**config.mk**
```make
export PLATFORM = ihp-sg13g2
export DESIGN_NAME = mem_arbiter_flat
export DESIGN_NICKNAME = d
export VERILOG_FILES = /design/src/rtl/mem_arbiter_if.sv /design/src/rtl/mem_arbiter.sv /design/src/flat_wrapper.sv
export SDC_FILE = /design/constraint.sdc
export NUM_CORES = 1
export LEC_CHECK = 0
export BUFFER_PORTS_ARGS = -buffer_cell sg13g2_buf_2
export CORE_ASPECT_RATIO = 2
export CORE_MARGIN = 24
export CORE_UTILIZATION = 55
export CTS_BUF_LIST = sg13g2_buf_16
export CTS_CLUSTER_DIAMETER = 30
export DETAILED_ROUTE_END_ITERATION = 6
export PLACE_DENSITY = 0.95
export SLEW_MARGIN = 40
export SYNTH_ARGS = -nofsm -noshare
export SYNTH_HDL_FRONTEND = slang
export SYNTH_SLANG_ARGS = --single-unit
```
**constraint.sdc**
```tcl
create_clock -name clk -period 2.7 [get_ports clk]
set_clock_uncertainty 0.05 [all_clocks]
set_input_delay 0.135 -clock clk [delete_from_list [all_inputs] [get_ports clk]]
set_output_delay 0.135 -clock clk [all_outputs]
set_load 0.1 [all_outputs]
```
**src/rtl/mem_arbiter_if.sv**
```systemverilog
// Block-memory port bundle shared by both caches and the main memory side.
// master drives strobes/address/write data; slave answers with read data and busy.
interface mem_arbiter_if #(
   parameter int ADDR_WIDTH = 6,
   parameter int DATA_WIDTH = 32
);
   logic                  read;
   logic                  write;
   logic [ADDR_WIDTH-1:0] address;
   logic [DATA_WIDTH-1:0] write_data;
   logic [DATA_WIDTH-1:0] read_data;
   logic                  busy;

   modport master (output read, write, address, write_data, input read_data, busy);
   modport slave  (input read, write, address, write_data, output read_data, busy);
endinterface

```
**src/rtl/mem_arbiter.sv**
```systemverilog
// Round-robin arbiter serialising I-cache/D-cache block transfers onto one memory port.
// Latency: grant+issue+done add 3 cycles over memory busy; losing port stays busy until served.
module mem_arbiter #(
   parameter int ADDR_WIDTH = 6,
   parameter int DATA_WIDTH = 32
) (
   input  logic          clk,
   input  logic          reset,
   mem_arbiter_if.slave  icache,
   mem_arbiter_if.slave  dcache,
   mem_arbiter_if.master mem
);
   typedef enum logic [1:0] {IDLE, ISSUE, WAIT, DONE} state_t;

   typedef struct packed {
      logic                  wr;
      logic [ADDR_WIDTH-1:0] addr;
      logic [DATA_WIDTH-1:0] wdata;
   } req_t;

   state_t                state, state_nxt;
   req_t                  req_q, req_nxt;
   logic                  grant, grant_nxt;
   logic                  last;
   logic                  mask_vld;
   logic                  mask;
   logic                  load;
   logic                  capture;
   logic                  active;
   logic                  req_i, req_d;
   logic                  elig_i, elig_d;
   logic [DATA_WIDTH-1:0] rdata_i, rdata_d;
   logic                  unused_icache;

   assign req_i = icache.read;
   assign req_d = dcache.read | dcache.write;

   // The port finished in the last DONE sits out exactly one IDLE cycle so its
   // still-asserted request is not mistaken for a new one.
   assign elig_i = req_i && !(mask_vld && !mask);
   assign elig_d = req_d && !(mask_vld && mask);

   always_comb begin
      state_nxt = state;
      grant_nxt = grant;
      req_nxt   = req_q;
      load      = 1'b0;
      capture   = 1'b0;
      case (state)
         IDLE: begin
            if (elig_i || elig_d) begin
               load      = 1'b1;
               state_nxt = ISSUE;
               grant_nxt = (elig_i && elig_d) ? !last : elig_d;
               if (grant_nxt) begin
                  req_nxt.wr    = dcache.write;
                  req_nxt.addr  = dcache.address;
                  req_nxt.wdata = dcache.write_data;
               end else begin
                  req_nxt.wr    = 1'b0;
                  req_nxt.addr  = icache.address;
                  req_nxt.wdata = '0;
               end
            end
         end
         ISSUE: state_nxt = WAIT;
         WAIT: begin
            if (!mem.busy) begin
               state_nxt = DONE;
               capture   = !req_q.wr;
            end
         end
         DONE:    state_nxt = IDLE;
         default: state_nxt = IDLE;
      endcase
   end

   always_ff @(posedge clk) begin
      if (reset) begin
         state    <= IDLE;
         grant    <= 1'b0;
         last     <= 1'b0;
         mask_vld <= 1'b0;
         mask     <= 1'b0;
         req_q    <= '0;
         rdata_i  <= '0;
         rdata_d  <= '0;
      end else begin
         state <= state_nxt;
         if (load) begin
            grant <= grant_nxt;
            req_q <= req_nxt;
         end
         if (capture) begin
            if (grant) rdata_d <= mem.read_data;
            else       rdata_i <= mem.read_data;
         end
         if (state == DONE) begin
            last     <= grant;
            mask_vld <= 1'b1;
            mask     <= grant;
         end else if (state == IDLE) begin
            mask_vld <= 1'b0;
         end
      end
   end

   assign active         = (state == ISSUE) || (state == WAIT);
   assign mem.read       = active && !req_q.wr;
   assign mem.write      = active && req_q.wr;
   assign mem.address    = active ? req_q.addr  : '0;
   assign mem.write_data = active ? req_q.wdata : '0;

   assign icache.read_data = rdata_i;
   assign dcache.read_data = rdata_d;
   assign icache.busy      = req_i && !((state == DONE) && !grant);
   assign dcache.busy      = req_d && !((state == DONE) && grant);

   // Instruction port is read-only; its write lines are ignored.
   assign unused_icache = icache.write ^ (^icache.write_data);
endmodule

```
**src/flat_wrapper.sv**
```systemverilog
// flat-port wrapper written by rule: the top's interface ports become plain ports
module mem_arbiter_flat 
#(
   parameter int ADDR_WIDTH = 6,
   parameter int DATA_WIDTH = 32
)
  (clk, reset, icache_read, icache_write, icache_address, icache_write_data, icache_read_data, icache_busy, dcache_read, dcache_write, dcache_address, dcache_write_data, dcache_read_data, dcache_busy, mem_read, mem_write, mem_address, mem_write_data, mem_read_data, mem_busy);
  mem_arbiter_if #(.ADDR_WIDTH(ADDR_WIDTH), .DATA_WIDTH(DATA_WIDTH)) icache_i ();
  mem_arbiter_if #(.ADDR_WIDTH(ADDR_WIDTH), .DATA_WIDTH(DATA_WIDTH)) dcache_i ();
  mem_arbiter_if #(.ADDR_WIDTH(ADDR_WIDTH), .DATA_WIDTH(DATA_WIDTH)) mem_i ();
  input  logic clk;
  input  logic reset;
  input wire logic [$bits(icache_i.read)-1:0] icache_read;
  input wire logic [$bits(icache_i.write)-1:0] icache_write;
  input wire logic [$bits(icache_i.address)-1:0] icache_address;
  input wire logic [$bits(icache_i.write_data)-1:0] icache_write_data;
  output wire logic [$bits(icache_i.read_data)-1:0] icache_read_data;
  output wire logic [$bits(icache_i.busy)-1:0] icache_busy;
  input wire logic [$bits(dcache_i.read)-1:0] dcache_read;
  input wire logic [$bits(dcache_i.write)-1:0] dcache_write;
  input wire logic [$bits(dcache_i.address)-1:0] dcache_address;
  input wire logic [$bits(dcache_i.write_data)-1:0] dcache_write_data;
  output wire logic [$bits(dcache_i.read_data)-1:0] dcache_read_data;
  output wire logic [$bits(dcache_i.busy)-1:0] dcache_busy;
  output wire logic [$bits(mem_i.read)-1:0] mem_read;
  output wire logic [$bits(mem_i.write)-1:0] mem_write;
  output wire logic [$bits(mem_i.address)-1:0] mem_address;
  output wire logic [$bits(mem_i.write_data)-1:0] mem_write_data;
  input wire logic [$bits(mem_i.read_data)-1:0] mem_read_data;
  input wire logic [$bits(mem_i.busy)-1:0] mem_busy;
  assign icache_i.read = icache_read;
  assign icache_i.write = icache_write;
  assign icache_i.address = icache_address;
  assign icache_i.write_data = icache_write_data;
  assign icache_read_data = icache_i.read_data;
  assign icache_busy = icache_i.busy;
  assign dcache_i.read = dcache_read;
  assign dcache_i.write = dcache_write;
  assign dcache_i.address = dcache_address;
  assign dcache_i.write_data = dcache_write_data;
  assign dcache_read_data = dcache_i.read_data;
  assign dcache_busy = dcache_i.busy;
  assign mem_read = mem_i.read;
  assign mem_write = mem_i.write;
  assign mem_address = mem_i.address;
  assign mem_write_data = mem_i.write_data;
  assign mem_i.read_data = mem_read_data;
  assign mem_i.busy = mem_busy;
  mem_arbiter #(.ADDR_WIDTH(ADDR_WIDTH), .DATA_WIDTH(DATA_WIDTH)) u_core (.clk(clk), .reset(reset), .icache(icache_i), .dcache(dcache_i), .mem(mem_i));
endmodule
```
==> metrics, run 1 <==
status finished with violations; failing checks fanout limit; Max clock buf depth 2; Crit. End Element output pin; I/O Buffers 187; GP Congestion 0.6133; Clock Tree Root buf_16; max-fanout violation count 1; initial antenna violation count 0; die height 236.0 um; clock power share 29.8%; Starting Density 56.03%; critical path arrival 1630 ps; # Taps 0; Reg2Reg Capture Point u_core.req_q[14]; Site Rows 49; commonest non-fill, non-tap cell in the layout buf_2; final hold violation count 0; drt initial violations 205; Final HPWL DP 18550 um; CTS HTree Levels 4; sequential power share 52.1%; via count 4477; Pleak 378.0 nW; Setup violations, final 0; DRT Pass-1 Iters 4; Yosys warning total 1; core outline area 17340 um^2; area grow syn2layout 31.25%; Seq/Total Area, Yosys 54.46%; Finished Layout Cells 875; Worst slew margin 82.20%; Sink Count 108; TritonCTS clock tree done; clock-pin transition on the worst setup and hold timing paths 30 ps; post-CTS sizing 0; power per cell area 358.4 nW/um^2; Critical Path RT 2520 ps; Worst Setup Start Kind register; Skew-Pair Late Insertion Delay 220 ps; DP Cell Count 854; Total GRT Usage 9.155%; Post-Syn Area 9714 um^2; Antenna Nets Post-Route 0; critical path type reg -> out; hold_sp dcache_write_data[25]; Antenna Cells 0; hold crit path type in -> reg; most frequent cells in the layout buf_2 (188), dfrbpq_1 (108), tiehi (108); R2R depth 6; Post-CTS Setup Repair Bufs 0; DR vias/cell 5.117; VDD IR-drop max 4.919 mV; Mapped Cells 554; Die X 142.0 um; Synth Register Bits 108; Slew Viols, Final 0; Logic pwr share 18.0%; WL final 22190 um; setup TNS 0 ps; vias in the first global route 4708; Worst Hold Path Cells 3; Overflow after GRT 0; Hold Path Sink u_core.req_q[25]; Psw 0.001122 W; Critical R2R Launch u_core.mask_vld; Die Footprint 33500 um^2; unrepaired setup endpoints after global routing no; Reg2Reg Setup Slack 1020 ps; number of max-cap violations 0; hold buffer count at CTS 0; largest net degree at the start of global routing 17; DRC Markers 0; internal power 0.003446 W; switching part of the total 24.56%; final worst-path cycle share 67.19%; Final #Nets 988; Routed WL per cell 25.36 um; Final Critical Period 1814 ps; Tightest Pin Transition 446.4 ps; I/O Pins 221; CTS Buf Count 17; FMAX 551.3 MHz; Worst Path Max Fanout 8; first-pass GRT wire length 33010 um; Netlist cell types 27; syn_area_per_cell 17.53 um^2; ratio of cells with drive above 1 in the final layout 37.71%
[logic make-up (layout without fill, tap and decap cells)]
logic type,after synthesis,after routing,share of synthesized area (%)
simple gates,239,239,22.10
xor+xnor,1,1,0.1494
buf+inv,87,301,8.517
flops,108,108,54.46
other cells,1,108,0.07471
compound gates,118,118,14.70
[worst max path at each step]
stage | from | endpoint | cells after the start
6_report | u_core.state[1] | mem_write_data[20] | 6
2_1_floorplan | u_core.state[0] | mem_address[0] | 4
3_5_place_dp | u_core.mask_vld | u_core.req_q[14] | 6
3_3_place_gp | u_core.mask_vld | u_core.req_q[14] | 6
5_1_grt | u_core.state[1] | mem_write_data[22] | 6
4_1_cts | u_core.state[1] | mem_write_data[20] | 6
[synthesized netlist by cell type]
cell type / instances / area [um^2]
a21o_1: 7 / 88.91
a21oi_1: 13 / 117.9
a21oi_2: 60 / 870.9
a221oi_1: 1 / 14.52
and2_1: 43 / 390.1
and4_1: 7 / 101.6
buf_1: 12 / 87.09
buf_16: 1 / 45.36
buf_2: 15 / 136.1
buf_4: 2 / 29.03
buf_8: 12 / 283.0
dfrbpq_1: 108 / 5291
inv_1: 44 / 239.5
inv_2: 1 / 7.258
nand2_1: 103 / 747.5
nand2_2: 60 / 653.2
nand3_1: 9 / 81.65
nor2_1: 2 / 14.52
nor2_2: 1 / 10.89
nor2b_1: 1 / 9.072
nor3_1: 9 / 81.65
nor3_2: 2 / 32.66
o21ai_1: 37 / 335.7
or2_1: 1 / 9.072
or3_2: 1 / 14.52
tiehi: 1 / 7.258
xor2_1: 1 / 14.52
[through the flow]
| stage | worst slack [ps] | hold WS, ps | total power, W | util [%] | instance area (um^2) |
|---|---|---|---|---|---|
| 6_report | 886.0 | 31.01 | 0.004569 | 73.54 | 12750 |
| 3_3_place_gp | 1034 | 227.7 | 0.003201 | 68.97 | 11960 |
| 2_1_floorplan | 1564 | 180.6 | 0.003051 | - | 10490 |
| 3_5_place_dp | 1021 | 232.3 | 0.003219 | 68.97 | 11960 |
| 5_1_grt | 681.7 | 9.786 | 0.004704 | 73.54 | 12750 |
| 4_1_cts | 847.7 | 10.28 | 0.004585 | 73.54 | 12750 |
[critical path, stage by stage (launching register included)]
cell,delay (ps)
dfrbpq_1,270
xor2_1,270
buf_1,210
buf_2,150
buf_1,160
and2_1,130
buf_2,220
[layer usage]
metal / vias to the layer above / wire length (um) / global-route usage (%)
Metal5: - / 0 / 0
Metal4: 0 / 424 / 0
Metal3: 88 / 10540 / 14.97
Metal2: 2002 / 11220 / 22.38
Metal1: 2387 / - / -
[final cells by class]
class	count	area, um^2
tie cells	108	783.8
flip-flops and latches	108	5291
multi-input cells	358	3589
repair buffers	235	2047
clock inverters	4	21.77
inverters	45	246.8
clock buffers	17	771.1
fillers	755	4587
[power groups by stage]
stage	Clock, W	Sequential (W)	Combinational (W)
finish	0.00136	0.00238	0.000823
global route	0.00143	0.00239	0.000879
CTS	0.00138	0.00238	0.000823
detailed placement	0	0.00240	0.000819
global placement	0	0.00239	0.000807
floorplan	0	0.00248	0.000569
[state kept, by name, summed over array words and instances (netlist names)]
register,count
u_core.req_q,39
u_core.dcache.read_data,32
u_core.last,1
u_core.state,2
u_core.mask_vld,1
u_core.icache.read_data,32
u_core.grant,1
(Power assumes the default switching activity.)
==> inputs of run 2 (changes only) <==
--- a/config.mk
+++ b/config.mk
@@ -8,11 +8,11 @@
 export BUFFER_PORTS_ARGS = -buffer_cell sg13g2_buf_2
 export CORE_ASPECT_RATIO = 2
 export CORE_MARGIN = 24
-export CORE_UTILIZATION = 55
+export CORE_UTILIZATION = 51
 export CTS_BUF_LIST = sg13g2_buf_16
 export CTS_CLUSTER_DIAMETER = 30
 export DETAILED_ROUTE_END_ITERATION = 6
-export PLACE_DENSITY = 0.95
+export PLACE_DENSITY = 0.94
 export SLEW_MARGIN = 40
 export SYNTH_ARGS = -nofsm -noshare
 export SYNTH_HDL_FRONTEND = slang
==> constraint.sdc (replaced) <==
create_clock -name clk -period 1.83 [get_ports clk]
set_clock_uncertainty 0.05 [all_clocks]
set_input_delay 0.0915 -clock clk [delete_from_list [all_inputs] [get_ports clk]]
set_output_delay 0.0915 -clock clk [all_outputs]
set_load 0.1 [all_outputs]
==> metrics, run 2 (synthesized netlist as in run 1, its figures left out) <==
status finished with violations; failing checks fanout limit; Slew Viols, Final 0 (unchanged); VDD IR-drop max 13.66 mV (+180%); grt Metal4 use 0.3387% (+0.34 points); largest reg by FF count u_core.req_q; first-pass GRT wire length 40060 um (+21%); Critical R2R Launch u_core.mask_vld; I/O Buffers 187 (unchanged); critical path type reg -> out; Starting Density 52.75% (-3.3 points); Die Footprint 35400 um^2 (+5.7%); DP Cell Count 863 (+1.1%); Critical Path RT 1690 ps (-830 ps); number of max-cap violations 0 (unchanged); power per cell area 498.6 nW/um^2 (+39%); grt Metal3 use 15.44% (+0.47 points); wl on Metal2 14680 um (+31%); post-CTS sizing 0 (unchanged); ratio of cells with drive above 1 in the final layout 36.27% (-1.4 points); Die X 145.6 um (+2.5%); Metal4 WL 885 um (+110%); final worst-path cycle share 94.80%; TritonCTS clock tree done; hold crit path type in -> reg; largest net degree at the start of global routing 17 (unchanged); Util after Layout 75.37% (+1.8 points); die height 243.2 um (+3.1%); I/O Pins 221 (unchanged); Largest register FFs 39 (unchanged); Overflow after GRT 0 (unchanged); DRT Pass-1 Iters 4 (unchanged); Metal3 WL post-DR 11780 um (+12%); Clock Tree Root buf_16; WHS 15.49 ps (-15.52 ps); vias in the first global route 5222 (+11%); CTS Buf Count 17 (unchanged); FF+latch area 5291 um^2 (unchanged); GR peak layer Metal2; FMAX 576.4 MHz; Reg2Reg Setup Slack 300 ps (-720 ps); setup TNS 0 ps (unchanged); Tightest Pin Transition 487.7 ps (+41.34 ps); Final Critical Period 1735 ps; Worst Path Max Fanout 8 (unchanged); # Taps 0 (unchanged); Skew-Pair Late Insertion Delay 220 ps (about the same); final hold violation count 0 (unchanged); switching part of the total 25.26% (+0.69 points); internal power 0.005172 W (+50%); via count 5101 (+14%); Setup violations, final 0 (unchanged); clock-pin transition on the worst setup and hold timing paths 30 ps (about the same); Routed WL per cell 29.00 um (+14%); Pleak 418.4 nW (+11%); DR vias/cell 5.409 (+5.7%); Metal2 Use GR 27.54% (+5.2 points); sequential power share 50.9% (-1.2 points); CP startpoint u_core.state[1]; max-fanout violation count 1 (unchanged); initial antenna violation count 0 (unchanged); Max stage delay on crit path 360 ps (+90 ps); critical path arrival 1590 ps (-40 ps); most used cell, CP buf_2; Antenna Cells 0 (unchanged); Sink Count 108 (unchanged); clock power share 29.4% (-0.4 points); Crit-path slowest cell xor2_1; DRC Markers 0 (unchanged); multi-input combinational cell area 3589 um^2 (unchanged); crit path cell chain xor2_1 > buf_2 > buf_1 > and2_1 > buf_2; drt initial violations 283 (+38%); Final #Nets 1056 (+6.9%); unrepaired setup endpoints after global routing no; hold_sp dcache_write_data[0]; Antenna Nets Post-Route 0 (unchanged); most frequent cells in the layout buf_2 (192), dfrbpq_1 (108), tiehi (108); WL final 27350 um (+23%); area grow syn2layout 42.88%; GP Congestion 0.5981 (-2.5%); commonest non-fill, non-tap cell in the layout buf_2; Crit. End Element output pin; core outline area 18420 um^2 (+6.2%); Worst Setup Start Kind register; Max clock buf depth 2 (unchanged); Psw 0.001748 W (+56%); Site Rows 50 (+2.0%); Logic pwr share 19.8% (+1.8 points); Final HPWL DP 18830 um (+1.5%); Fill cells 676 (-10%); Total GRT Usage 10.45% (+1.3 points); Finished Layout Cells 943 (+7.8%); CTS HTree Levels 4 (unchanged); Worst slew margin 80.55% (-1.6 points)
run 2: cell types whose count changed in the layout (fill, tap and decap cells not counted):
cell / previous run / this run
buf_1: 47 / 44
buf_2: 188 / 192
buf_4: 0 / 4
buf_8: 0 / 4
dlygate4sd3_1: 0 / 59
run 2: cell type report:
class	count	share of cell area [%]
clock buffer	17	5.556
clock inverter	4	0.1569
sequential	108	38.12
tie	108	5.647
inverter	45	1.778
multi-input combinational	358	25.86
timing repair buffer	303	22.89
run 2: what timing repair did:
action,4_1_cts,5_1_grt
hold buffers,58,1
endpoints found under the hold margin,73,1
setup buffers,0,0
endpoints found under the setup margin,0,0
run 2: path summary, 6_finish.rpt:
kind,to,cells after the start
hold / removal,u_core.req_q[0],3
setup / recovery,mem_write_data[5],5
setup reg to reg,u_core.req_q[18],6
hold reg to reg,u_core.req_q[32],2
run 2: worst max-delay path, delay by kind of cell (launching register included):
kind | cells | cell delay (ps)
XOR/XNOR | 1 | 360
AND/OR/NAND/NOR | 1 | 130
flip-flops | 1 | 270
buffers and inverters | 3 | 610
run 2: metal layers:
layer | up-vias | share of wire [%]
Metal1 | 2519 | -
Metal2 | 2420 | 54
Metal3 | 162 | 43
Metal4 | 0 | 3.2
Metal5 | - | 0
run 2: through the flow:
stage          power, W  cell area (um^2)  setup WS (ps)
2_1_floorplan  0.004501             10490          737.1
3_3_place_gp   0.004749             12120          361.9
3_5_place_dp   0.004777             12120          369.0
4_1_cts        0.006882             13860          126.1
5_1_grt        0.007104             13880          15.35
6_report       0.006921             13880          95.13
run 2: power groups by stage:
stage | Clock [W] | Combinational [W] | Sequential, W
floorplan | 0 | 0.000840 | 0.00366
global placement | 0 | 0.00122 | 0.00353
detailed placement | 0 | 0.00124 | 0.00354
CTS | 0.00204 | 0.00132 | 0.00351
global route | 0.00213 | 0.00144 | 0.00353
finish | 0.00203 | 0.00137 | 0.00352
==> inputs of run 3 (changes only) <==
--- a/config.mk
+++ b/config.mk
@@ -6,13 +6,15 @@
 export NUM_CORES = 1
 export LEC_CHECK = 0
 export BUFFER_PORTS_ARGS = -buffer_cell sg13g2_buf_2
+export CELL_PAD_IN_SITES_DETAIL_PLACEMENT = 2
+export CELL_PAD_IN_SITES_GLOBAL_PLACEMENT = 2
 export CORE_ASPECT_RATIO = 2
 export CORE_MARGIN = 24
-export CORE_UTILIZATION = 51
+export CORE_UTILIZATION = 32
 export CTS_BUF_LIST = sg13g2_buf_16
 export CTS_CLUSTER_DIAMETER = 30
 export DETAILED_ROUTE_END_ITERATION = 6
-export PLACE_DENSITY = 0.94
+export PLACE_DENSITY = 0.93
 export SLEW_MARGIN = 40
 export SYNTH_ARGS = -nofsm -noshare
 export SYNTH_HDL_FRONTEND = slang
==> metrics, run 3 (synthesized netlist as in run 1, its figures left out) <==
final worst-path cycle share 88.66% (-6.1 points); most used cell, CP buf_1; I/O Pins 221 (unchanged); Final Critical Period 1622 ps (-112.4 ps); GR peak layer Metal2; hold buffer count at CTS 65 (+12%); core outline area 29730 um^2 (+61%); FF+latch area 5291 um^2 (unchanged); area grow syn2layout 43.57%; GP Congestion 0.5304 (-11%); switching part of the total 26.16% (+0.91 points); unrepaired setup endpoints after global routing no; Critical R2R Launch u_core.mask_vld; CP startpoint u_core.state[1]; Fill cells 1883 (+180%); Skew-Pair Late Insertion Delay 240 ps (+20 ps); Critical Path RT 1690 ps (about the same); Logic pwr share 19.8% (about the same); vias in the first global route 5784 (+11%); most frequent cells in the layout buf_2 (197), dfrbpq_1 (108), tiehi (108); post-CTS sizing 0 (unchanged); crit path cell chain xor2_1 > buf_1 > buf_1 > and2_1 > buf_2; Reg2Reg Setup Slack 230 ps (-70 ps); status finished with violations; critical path arrival 1480 ps (-110 ps); critical path type reg -> out; last element of the critical path mem_write_data[8]; Worst Setup Start Kind register; grt Metal3 use 12.13% (-3.3 points); VDD IR-drop max 7.163 mV (-48%); R2R depth 6 (unchanged); largest reg by FF count u_core.req_q; largest net degree at the start of global routing 17 (unchanged); TritonCTS clock tree done; Total GRT Usage 8.626% (-1.8 points); Site Rows 64 (+28%); Crit. End Element output pin; clock power share 29.8% (+0.4 points); Max stage delay on crit path 290 ps (-70 ps); Slew Viols, Final 0 (unchanged); Worst slew margin 87.33% (+6.8 points); Max clock buf depth 2 (unchanged); commonest non-fill, non-tap cell in the layout buf_2; # Taps 0 (unchanged); CTS Buf Count 17 (unchanged); multi-input combinational cell area 3589 um^2 (unchanged); via count 5093 (-0.16%); Die Footprint 50400 um^2 (+42%); Die X 171.2 um (+18%); Starting Density 32.68% (-20 points); Clock Tree Root buf_16; DRC Markers 0 (unchanged); drt initial violations 240 (-15%); Final HPWL DP 21990 um (+17%); pre-CTS WS 374.0 ps (+4.976 ps); WL final 32250 um (+18%); Setup violations, final 0 (unchanged); initial antenna violation count 0 (unchanged); clock-pin transition on the worst setup and hold timing paths 30 ps (about the same); Antenna Nets Post-Route 0 (unchanged); hold crit path type in -> reg; max-fanout violation count 1 (unchanged); Pleak 1075 nW (+160%); Final WS setup 207.6 ps (+112.4 ps); Metal2 Use GR 23.49% (-4.1 points); CTS HTree Levels 4 (unchanged); Routed WL per cell 33.80 um (+17%); Largest register FFs 39 (unchanged); internal power 0.005173 W (about the same); Final Power 0.007007 W (+1.2%); Post-CTS Setup Repair Bufs 0 (unchanged); Tightest Pin Transition 317.7 ps (-170.0 ps); first-pass GRT wire length 47070 um (+18%); Antenna Cells 0 (unchanged); power per cell area 502.4 nW/um^2 (+0.76%); FMAX 616.4 MHz (+6.9%); Overflow after GRT 0 (unchanged); Final #Nets 1067 (+1.0%); grt Metal4 use 0.1063% (-0.23 points); Crit-path slowest cell dfrbpq_1; Sink Count 108 (unchanged); setup TNS 0 ps (unchanged); DR vias/cell 5.339 (-1.3%); failing checks fanout limit; die height 294.4 um (+21%); final hold violation count 0 (unchanged); ratio of cells with drive above 1 in the final layout 35.53% (-0.73 points); number of max-cap violations 0 (unchanged); DRT Pass-1 Iters 4 (unchanged); sequential power share 50.3% (-0.6 points); Reg2Reg Capture Point u_core.req_q[22]; Psw 0.001833 W (+4.9%); Worst Path Max Fanout 8 (unchanged); I/O Buffers 187 (unchanged)
## run 3: cell count changes in the layout (fill, tap and decap cells not counted), sizes merged
cell / change
buf: +3
dlygate4sd3: +8
## run 3: cell type report
| class | instances | area share, % |
|---|---|---|
| sequential | 108 | 37.93 |
| multi-input combinational | 358 | 25.73 |
| timing repair buffer | 314 | 23.26 |
| tie | 108 | 5.620 |
| clock buffer | 17 | 5.529 |
| inverter | 45 | 1.769 |
| clock inverter | 4 | 0.1561 |
## run 3: how the worst min path moves through the flow
stage / from / end / slack [ps] / cells after the start
after global placement: dcache_write_data[17] / u_core.req_q[17] / 200 / 3
after detailed placement: dcache_write_data[23] / u_core.req_q[23] / 210 / 3
after CTS: mem_busy / u_core.state[0] / 10 / 4
after global routing: dcache_address[4] / u_core.req_q[36] / 20 / 4
final: dcache_address[5] / u_core.req_q[37] / 110 / 4
after floorplan: dcache_write_data[0] / u_core.req_q[0] / 140 / 2
## run 3: power by group through the flow
stage	sequential, W	combinational [W]	clock [W]
6_report	0.00353	0.00139	0.00209
5_1_grt	0.00354	0.00148	0.00223
4_1_cts	0.00352	0.00135	0.00212
3_5_place_dp	0.00355	0.00126	0
3_3_place_gp	0.00354	0.00123	0
2_1_floorplan	0.00366	0.000840	0
## run 3: through the flow
step	hold WS, ps	instances	cell area, um^2	utilization, %
after global placement	201.0	866	12060	40.57
after detailed placement	207.8	866	12060	40.57
after floorplan	137.1	661	10490	-
final	114.8	954	13950	46.92
after CTS	14.84	952	13910	46.81
after global routing	21.71	954	13950	46.92
## run 3: critical path: cells and delay by family, from the launching register on
family | cells | cell delay, ps
xor gates and xnor gates | 1 | 180
buffers and inverters | 3 | 640
DFF | 1 | 290
and+or+nand+nor | 1 | 130
## run 3: metal layers
metal | wire length (um) | vias to the layer above
Metal5 | 0 | -
Metal2 | 18530 | 2485
Metal1 | - | 2543
Metal3 | 13310 | 65
Metal4 | 406 | 0
